===== src/rtl/snake_dir_input.sv =====
// snake_dir_input: debounced five-button front end producing a buffered one-hot
// movement bus (one turn per step tick, reversals rejected) and a start strobe.
module snake_dir_input #(
   parameter int DEB_CYCLES = 500000,
   parameter int CNT_W      = 20
) (
   input  logic       clk,
   input  logic       reset,
   input  logic       btn_up,
   input  logic       btn_down,
   input  logic       btn_left,
   input  logic       btn_right,
   input  logic       btn_start,
   input  logic       enable,
   input  logic       step_tick,
   input  logic       clear,
   output logic [3:0] movement,
   output logic       move_changed,
   output logic       pending_valid,
   output logic       start_pulse
);
   logic [4:0]       raw, sync1, sync2, stable, stable_q, press;
   logic [CNT_W-1:0] cnt [5];
   logic [3:0]       pending, cand, opp;
   logic             accept, step;
   assign raw   = {btn_start, btn_right, btn_left, btn_down, btn_up};
   assign press = stable & ~stable_q;
   always_ff @(posedge clk or negedge reset)
      if (!reset) begin
         sync1    <= '0;
         sync2    <= '0;
         stable   <= '0;
         stable_q <= '0;
         for (int i = 0; i < 5; i++) cnt[i] <= '0;
      end else begin
         sync1    <= raw;
         sync2    <= sync1;
         stable_q <= stable;
         for (int i = 0; i < 5; i++)
            if (sync2[i] == stable[i]) cnt[i] <= '0;
            else if (cnt[i] == CNT_W'(DEB_CYCLES - 1)) begin
               stable[i] <= ~stable[i];
               cnt[i]    <= '0;
            end else cnt[i] <= cnt[i] + 1'b1;
      end
   // bit order up,down,left,right: the reverse of each direction is its pair partner
   assign opp    = {movement[2], movement[3], movement[0], movement[1]};
   assign cand   = press[0] ? 4'b0001 : press[1] ? 4'b0010 : press[2] ? 4'b0100 : press[3] ? 4'b1000 : 4'b0000;
   assign accept = enable & ~pending_valid & (|cand) & (cand != movement) & (cand != opp);
   assign step   = enable & step_tick & pending_valid;
   always_ff @(posedge clk or negedge reset)
      if (!reset) begin
         movement      <= '0;
         pending       <= '0;
         pending_valid <= 1'b0;
         move_changed  <= 1'b0;
         start_pulse   <= 1'b0;
      end else begin
         start_pulse <= press[4];
         if (clear) begin
            movement      <= '0;
            pending       <= '0;
            pending_valid <= 1'b0;
            move_changed  <= 1'b0;
         end else begin
            move_changed <= step;
            if (step) begin
               movement      <= pending;
               pending_valid <= 1'b0;
            end else if (accept) begin
               pending       <= cand;
               pending_valid <= 1'b1;
            end
         end
      end
endmodule

===== config.mk =====
export PLATFORM = ihp-sg13g2
export DESIGN_NAME = snake_dir_input
export DESIGN_NICKNAME = d
export VERILOG_FILES = /design/src/rtl/snake_dir_input.sv
export SDC_FILE = /design/constraint.sdc
export NUM_CORES = 1
export LEC_CHECK = 0
export ABC_AREA = 1
export BUFFER_PORTS_ARGS = -buffer_cell sg13g2_buf_2
export CAP_MARGIN = 20
export CORE_UTILIZATION = 30
export DETAILED_ROUTE_END_ITERATION = 16
export PLACE_DENSITY = 0.46
export RECOVER_POWER = 50
export SLEW_MARGIN = 30
export SYNTH_ARGS = -nofsm -noshare
export SYNTH_HDL_FRONTEND = slang
export SYNTH_SLANG_ARGS = --single-unit

===== constraint.sdc =====
create_clock -name clk -period 2.3 [get_ports clk]
set_input_delay 0.23 -clock clk [delete_from_list [all_inputs] [get_ports clk]]
set_output_delay 0.23 -clock clk [all_outputs]
set_load 0.01 [all_outputs]

==> results of run 1 <==
[cells in the mapped netlist, drive strengths merged]
| cell | number | area share [%] |
|---|---|---|
| xor2 | 5 | 0.68 |
| nor2b | 20 | 2.1 |
| xnor2 | 8 | 1.1 |
| and2 | 2 | 0.17 |
| buf | 5 | 0.34 |
| nand3 | 16 | 1.4 |
| nand2 | 68 | 4.9 |
| dfrbpq | 131 | 61 |
| nor3 | 102 | 9.3 |
| nand3b | 1 | 0.12 |
| o21ai | 13 | 1.1 |
| nor4 | 12 | 1.3 |
| inv | 101 | 5.2 |
| nand4 | 12 | 1.2 |
| a21oi | 7 | 0.60 |
| nand2b | 3 | 0.31 |
| nor2 | 128 | 8.9 |
| mux2 | 4 | 0.68 |
[flip-flops by register name (all words and copies together) (netlist names)]
| name | cells |
|---|---|
| cnt | 100 |
| stable | 5 |
| stable_q | 5 |
| sync1 | 5 |
| sync2 | 5 |
| movement | 4 |
| pending | 4 |
| move_changed | 1 |
| pending_valid | 1 |
| start_pulse | 1 |
[repair_timing]
action,in CTS,in global routing
hold buffers,5,0
setup buffers,0,0
endpoints found under the hold margin,5,0
[worst min path at each step]
stage | startpoint | to | slack [ns] | cells after the start
final | clear | move_changed$_DFF_PN0_ | 0.09 | 2
after global routing | clear | move_changed$_DFF_PN0_ | 0.08 | 2
after CTS | reset | cnt[31]$_DFF_PN0_ | 0.08 | 1
after detailed placement | sync1[3]$_DFF_PN0_ | sync2[3]$_DFF_PN0_ | 0.19 | 0
after global placement | sync1[3]$_DFF_PN0_ | sync2[3]$_DFF_PN0_ | 0.19 | 0
after floorplan | sync1[0]$_DFF_PN0_ | sync2[0]$_DFF_PN0_ | 0.18 | 0
[where the power goes]
part	total (uW)	internal, uW	switching [uW]
clock	2880	2060	819
combinational	85.8	25.5	60.2
sequential	3120	3110	9.53
[cell type report]
type	count	area share [%]
inverter	101	4.39
clock inverter	3	0.131
clock buffer	49	12.0
multi-input combinational	401	28.8
timing repair buffer	49	3.41
sequential	131	51.3
[through the flow]
step	hold WS (ns)	power, uW	util, %	instance area (um2)	setup WS, ns
floorplan	0.184	3170	-	10600	0.731
global placement	0.189	3230	31.4	10900	0.535
detailed placement	0.187	3230	31.4	10900	0.467
CTS	0.0766	6140	36.1	12500	0.452
global route	0.0843	6270	36.0	12500	0.199
finish	0.0936	6080	36.0	12500	0.461
[critical path: stages, from the launching register on]
cell	delay, ns
dfrbpq_1	0.21
nand3_1	0.13
nor2b_2	0.13
nand2_2	0.08
nor2b_2	0.08
nand3_1	0.12
nor2b_2	0.11
nand2_2	0.07
nor2_2	0.09
nand3_1	0.16
nor3_2	0.20
nand2_1	0.12
nor2b_1	0.10
nor2_1	0.05
nor3_1	0.07
[logic make-up (layout without fill, tap and decap cells)]
kind of cell / Yosys count / count (layout) / synth area share (%)
buf+inv: 106 / 202 / 5.53
compound gates: 20 / 20 / 1.71
xor+xnor: 13 / 13 / 1.78
flops: 131 / 131 / 60.5
simple gates: 364 / 364 / 29.8
mux: 4 / 4 / 0.685
[layer usage]
metal	vias to the layer above	wire, um	GRT usage (%)
Metal1	2345	-	-
Metal2	1860	8110	10.6
Metal3	24	6960	7.21
Metal4	0	194	0
Metal5	-	0	0
==> impl_metrics.ini, run 1 <==
[route]
first_pass_iters = 4
wl_um = 15300
drc = 0
via_count = 4229
drt-initial-drc-count = 154
route.detailed.wl_per_inst_um = 20.8
ant_nets = 0
via_per_inst = 5.76

[grt]
grt_antenna_before_repair = 0
grt_pass1_vias = 4409
grt_pass1_wl_um = 25400
grt_overflow = 0
grt_use_total_pct = 4.37
grt_max_degree = 17

[finish]
n_fill_cell = 2221
layout_commonest_cell = dfrbpq_1
multi_input_area_um2 = 3600
final_cell_mix = 131 x dfrbpq_1, 125 x nor2_1, 104 x inv_1
antennaDiodeCount = 0
register_area_um2 = 6420
synthToLayoutAreaGrowth_pct = 18.0
instances_no_fill = 734
drive_above_1_share_pct = 13.1
nNetsFinal = 743

[clock_network]
cts_tree = built
numCtsBuffers = 49
htree_levels = 5
cts_root_buf = buf_8
insertion_delay_ns = 0.37
cts_sinks = 131
clkTransAtPathRegs_ns = 0.02
ctsResizeCount = 0
clk_path_buf_depth = 3

[timing]
max-slew-margin-rel_pct = 86.0
rsz0062_at_grt = no
timing.fmax_ghz = 0.544
finalHoldViolations = 0
drv_fanout = 1
maxSlewViolCount = 0
fin_crit_ns = 1.84
setup-tns-final_ns = 0
tightest_slew_ns = 0.352
timing.final.setup_violations = 0
finalCritPeriodShare_pct = 79.9
finClkSkew_ns = 0.00746

[placement]
dpl.cell_count = 677
place_congestion = 0.447
io_buffers = 16
hpwlAfterDp_um = 11100

[setup_path]
cp-start-kind = register
endpoint_kind = register
r2r_end = cnt[37]$_DFF_PN0_
reg2reg_slack_ns = 0.46
crit_start = cnt[20]$_DFF_PN0_
cp_max_fo = 6
path_class = register to register
required_ns = 2.53
r2r_start = cnt[20]$_DFF_PN0_
arrival_ns = 2.07
worstRegToRegCells = 14
cp-endpoint = cnt[37]$_DFF_PN0_

[logic_synthesis]
ys_types = 24
avgSynthCellArea_um2 = 16.6
ys_warn_count = 1
ys_ff_latch = 131
synthesis.area_um2 = 10600
synth_nets = 648
postSynthCellCount = 638
synth_seq_area_share_pct = 60.5

[die]
core.rowCount = 49
ios = 17
coreArea_um2 = 34800
nWellTaps = 0
chipHeight_um = 223
start_util_pct = 30.5
die_area_um2 = 49700
die_width_um = 223

[min_path]
hold_path.class = primary input to register

[pwr]
p_leak_uw = 1.46
cellPowerDensity_nw_per_um2 = 486
irDropWorstVdd_v = 0.00431

[flow_run]
cap_violations = 0

[run_status]
status = complete, but fails checks
violations = fanout limit
(Power assumes the default switching activity.)
==> inputs of run 2 (changes only) <==
PLACE_DENSITY = 0.47   (was 0.46)
clock period = 1.65 ns   (was 2.3 ns; I/O delays follow)
==> run 2 against run 1 <==
  * The run still ends with fanout limit unresolved
  * Critical endpoint is now cnt[18]$_DFF_PN0_
  * Critical path type unchanged
  * Global-route usage barely moved
  * Die area did not move
  * First-iteration DRC count rose by 12%
  * Highest routed layer unchanged
  * Worst setup slack got worse by 0.40 ns
  * Combinational power rose by 50%
  * Sequential power rose by 39%
  * Non-clock buffer count rose by 69
  * Register-to-register slack got worse by 0.40 ns
  * Via count rose by 6.3%
  * Sequential share of layout area fell by 2.7 points
  * Clock power rose by 39%
  * Maximum frequency rose by 16%
==> impl_metrics.ini, run 2 (same netlist as run 1, synthesis figures left out) <==
[run_status]
status = complete, but fails checks
violations = fanout limit

[setup_path]
cp_max_fo = 3
crit_start = cnt[2]$_DFF_PN0_
path_class = register to register
cpPeakStageDelay_ns = 0.18
crit_top_cell = nand2_2
crit_buf_inv = 0
crit_family = simple AND/OR/NAND/NOR gates
crit_chain = nand3_1 -> nor2b_2 -> nand2_2 -> nor2b_2 -> nand2_2 -> nor3_2 -> nand2_2 -> nor2b_2 -> nand2_2 -> nor3_2 -> nand4_1 -> nand2_1 -> nand2_1 -> nor2_1
cp-start-kind = register
r2r_start = cnt[2]$_DFF_PN0_
required_ns = 1.89
critPathSlowestCell = dfrbpq_1
endpoint_kind = register
arrival_ns = 1.83

[finish]
final_cell_mix = 124 x dfrbpq_1, 115 x nor2_1, 102 x inv_1
nNetsFinal = 812
instances_no_fill = 803
drive_above_1_share_pct = 18.1
top_register = cnt
layout_commonest_cell = dfrbpq_1
antennaDiodeCount = 0
synthToLayoutAreaGrowth_pct = 24.7
largest_reg_flops = 100
final_area_um2 = 13200
utilization_pct = 38.0

[grt]
grt_overflow = 0
grt_pass1_wl_um = 25800
grt_antenna_before_repair = 0
grt_pass1_vias = 4553
grt_max_degree = 17
grt_use_total_pct = 4.40

[timing]
fin_crit_ns = 1.59
rsz0062_at_grt = yes
finalCritPeriodShare_pct = 96.3
setup-tns-final_ns = 0
maxSlewViolCount = 0
finalHoldViolations = 0
fin_ws_ns = 0.0604
finClkSkew_ns = 0.00796
drv_fanout = 1
tightest_slew_ns = 0.275
timing.fmax_ghz = 0.629
max-slew-margin-rel_pct = 89.0
timing.final.setup_violations = 0

[pwr]
p_sw_share_pct = 14.6
clkPwrFrac_pct = 47.2
irDropWorstVdd_v = 0.0114
intPower_uw = 7250
switchingPower_uw = 1240
pwr-share-seq_pct = 51.2
cellPowerDensity_nw_per_um2 = 642
combPwrFrac_pct = 1.5
p_leak_uw = 1.42

[clock_network]
cts_tree = built
htree_levels = 5
clk_path_buf_depth = 3
clkTransAtPathRegs_ns = 0.02
insertion_delay_ns = 0.37
cts_root_buf = buf_8
numCtsBuffers = 49
cts_sinks = 131

[flow_run]
cap_violations = 0

[route]
drc = 0
metal3RoutedLength_um = 7060
top_layer = Metal4
first_pass_iters = 4
wl_um = 16200
wl_metal2_um = 9000
ant_nets = 0
wl_metal4_um = 138
drt-initial-drc-count = 172
route.detailed.wl_per_inst_um = 20.2
via_count = 4494
via_per_inst = 5.60

[die]
chipHeight_um = 223
nWellTaps = 0
die_area_um2 = 49700
core.rowCount = 49
coreArea_um2 = 34800
ios = 17
start_util_pct = 30.5
die_width_um = 223

[placement]
place_congestion = 0.449
io_buffers = 16
post-place-ws_ns = -0.0192
hpwlAfterDp_um = 11300
dpl.cell_count = 709
placed_area_um2 = 11100

[min_path]
hold_path.class = primary input to register
min_from = step_tick
-- run 2: timing repair --
| item | 4_1_cts | 5_1_grt |
|---|---|---|
| pin swaps | 2 | 14 |
| hold endpoints to repair | 6 | 0 |
| setup endpoints to repair | 2 | 27 |
| hold buffers | 6 | 0 |
| gates resized for setup | 2 | 45 |
| setup buffers | 0 | 36 |
-- run 2: layer usage --
metal	GRT usage [%]	vias up
Metal1	-	2504
Metal2	10.6	1966
Metal3	7.29	24
Metal4	0	0
Metal5	0	-
-- run 2: final timing paths --
check                                              end  slack, ns  cells after the start
worst max register to register       cnt[18]$_DFF_PN0_       0.06                     14
min in group asynchronous            cnt[76]$_DFF_PN0_       0.25                      2
worst min register to register      sync2[2]$_DFF_PN0_       0.19                      0
worst max-delay path                 cnt[18]$_DFF_PN0_       0.06                     14
max in group asynchronous            cnt[24]$_DFF_PN0_       0.99                      3
worst min-delay path            move_changed$_DFF_PN0_       0.06                      3
-- run 2: per-stage QoR --
step | total power (uW) | hold slack (ns)
2_1_floorplan | 4420 | 0.184
3_3_place_gp | 4490 | 0.186
3_5_place_dp | 4500 | 0.185
4_1_cts | 8550 | 0.0324
5_1_grt | 8720 | 0.0376
6_report | 8490 | 0.0570
-- run 2: cell type report --
class | count | area, um2
fill | 2173 | 21500
clock inverter | 3 | 16.3
inverter | 101 | 557
sequential | 131 | 6430
timing repair buffer | 118 | 953
clock buffer | 49 | 1500
multi-input combinational | 401 | 3760
-- run 2: power by group through the flow --
stage          Clock, uW  Sequential [uW]  Combinational, uW
2_1_floorplan          0             4380               40.6
3_3_place_gp           0             4380                117
3_5_place_dp           0             4380                119
4_1_cts             4070             4350                129
5_1_grt             4230             4350                147
6_report            4010             4350                129
-- run 2: worst min-delay path, cell delays in order --
cell and delay (ns):
buf_2 0.06, nand3_1 0.05, nor2_1 0.09
==> inputs of run 3 (changes only) <==
CELL_PAD_IN_SITES_DETAIL_PLACEMENT = 1   (was default)
CELL_PAD_IN_SITES_GLOBAL_PLACEMENT = 1   (was default)
PLACE_DENSITY = 0.56   (was 0.47)
==> run 3 against run 2 <==
  * The flow still finishes with violations (fanout limit)
  * Maximum frequency down 2.7%
  * Largest power group unchanged
  * Global-route usage up 0.67 points
  * Final cell count up 1.0%
  * Non-clock buffer count up 8
  * Critical path type unchanged
  * Die area unchanged
  * Power up 0.39%
  * Sequential share of layout area down 0.15 points
  * Critical path depth up 1
  * Design area up 0.32%
==> impl_metrics.ini, run 3 (same netlist as run 1, synthesis figures left out) <==
[run_status]
violations = fanout limit
status = complete, but fails checks

[timing]
setup-tns-final_ns = 0
max-slew-margin-rel_pct = 89.8
fin_crit_ns = 1.63
tightest_slew_ns = 0.256
rsz0062_at_grt = yes
drv_fanout = 1
maxSlewViolCount = 0
finClkSkew_ns = 0.00523
timing.final.setup_violations = 0
finalCritPeriodShare_pct = 99.0
finalHoldViolations = 0
timing.fmax_ghz = 0.612

[die]
nWellTaps = 0
ios = 17
die_area_um2 = 49700
core.rowCount = 49
chipHeight_um = 223
start_util_pct = 30.5
die_width_um = 223
coreArea_um2 = 34800

[setup_path]
cp_max_fo = 4
path_class = register to register
endpoint_kind = register
cp-start-kind = register
required_ns = 1.89
arrival_ns = 1.88

[pwr]
cellPowerDensity_nw_per_um2 = 643
power_uw = 8520
irDropWorstVdd_v = 0.0114
p_leak_uw = 1.35

[route]
wl_metal4_um = 129
via_count = 4614
top_layer = Metal4
metal3RoutedLength_um = 7400
wl_metal2_um = 11000
via_per_inst = 5.69
wl_um = 18500
drt-initial-drc-count = 146
first_pass_iters = 4
ant_nets = 0
route.detailed.wl_per_inst_um = 22.8
drc = 0

[finish]
final_area_um2 = 13300
final_cell_mix = 124 x dfrbpq_1, 119 x nor2_1, 103 x buf_1
top_register = cnt
antennaDiodeCount = 0
layout_commonest_cell = dfrbpq_1
utilization_pct = 38.2
largest_reg_flops = 100
synthToLayoutAreaGrowth_pct = 25.1
drive_above_1_share_pct = 18.2
nNetsFinal = 820

[clock_network]
clk_path_buf_depth = 3
clkTransAtPathRegs_ns = 0.02
insertion_delay_ns = 0.37
numCtsBuffers = 49
htree_levels = 5
cts_tree = built
cts_root_buf = buf_8
cts_sinks = 131

[grt]
grt_use_total_pct = 5.07
grt_pass1_wl_um = 29600
grt_overflow = 0
grt_pass1_vias = 4845
grt_antenna_before_repair = 0
grt_max_degree = 17

[min_path]
hold_path.class = primary input to register

[placement]
hpwlAfterDp_um = 12700
io_buffers = 16
place_congestion = 0.445
placed_area_um2 = 11100

[flow_run]
cap_violations = 0
## run 3: worst paths after layout
kind                                    start                endpoint  slack, ns  cells after the start
max                          cnt[0]$_DFF_PN0_       cnt[18]$_DFF_PN0_       0.02                     15
min                                     clear  move_changed$_DFF_PN0_       0.06                      2
max reg2reg                  cnt[0]$_DFF_PN0_       cnt[18]$_DFF_PN0_       0.02                     15
min reg2reg                sync1[1]$_DFF_PN0_      sync2[1]$_DFF_PN0_       0.19                      0
max in group asynchronous               reset      sync1[0]$_DFF_PN0_       0.97                      3
min in group asynchronous               reset       cnt[27]$_DFF_PN0_       0.13                      1
## run 3: area by class of cell
cell class              count  area, um2
repair buffers            126        998
clock buffers              49       1500
multi-input cells         401       3760
fillers                  2411      21500
flip-flops and latches    131       6430
inverters                 101        561
clock inverters             3       16.3
## run 3: worst max-delay path: stages, from the launching register on
cell	delay, ns
dfrbpq_2	0.19
nand3_1	0.11
buf_1	0.10
nor2b_2	0.06
nand2_2	0.06
nor2b_2	0.08
nand2_2	0.08
nor3_2	0.13
nand2_2	0.08
nor2b_2	0.07
nand2_2	0.07
nor3_2	0.12
nand4_1	0.18
nand2_1	0.08
nand2_1	0.05
nor2_1	0.05
## run 3: what timing repair did
| action | in CTS | in global routing |
|---|---|---|
| hold buffers | 5 | 0 |
| endpoints found under the setup margin | 5 | 31 |
| gates resized for setup | 3 | 50 |
| setup buffers | 19 | 33 |
| hold endpoints to repair | 5 | 0 |
| pin swaps | 2 | 21 |
## run 3: metrics by stage
stage | setup slack, ns | hold WS [ns] | instances
global placement | 0.0177 | 0.185 | 707
CTS | 0.00109 | 0.0511 | 783
global route | -0.186 | 0.0674 | 811
floorplan | 0.0815 | 0.184 | 638
finish | 0.0159 | 0.0585 | 811
detailed placement | -0.0369 | 0.185 | 707
## run 3: layer usage
layer | vias to the layer above | track usage [%]
Metal3 | 27 | 7.71
Metal2 | 2072 | 13.1
Metal1 | 2515 | -
Metal5 | - | 0
Metal4 | 0 | 0
## run 3: report_power, final
part / total [uW] / switching, uW / internal, uW
registers: 4350 / 13.7 / 4340
logic: 134 / 93.4 / 40.7
clock network: 4040 / 1160 / 2870
total: 8520 / 1270 / 7250
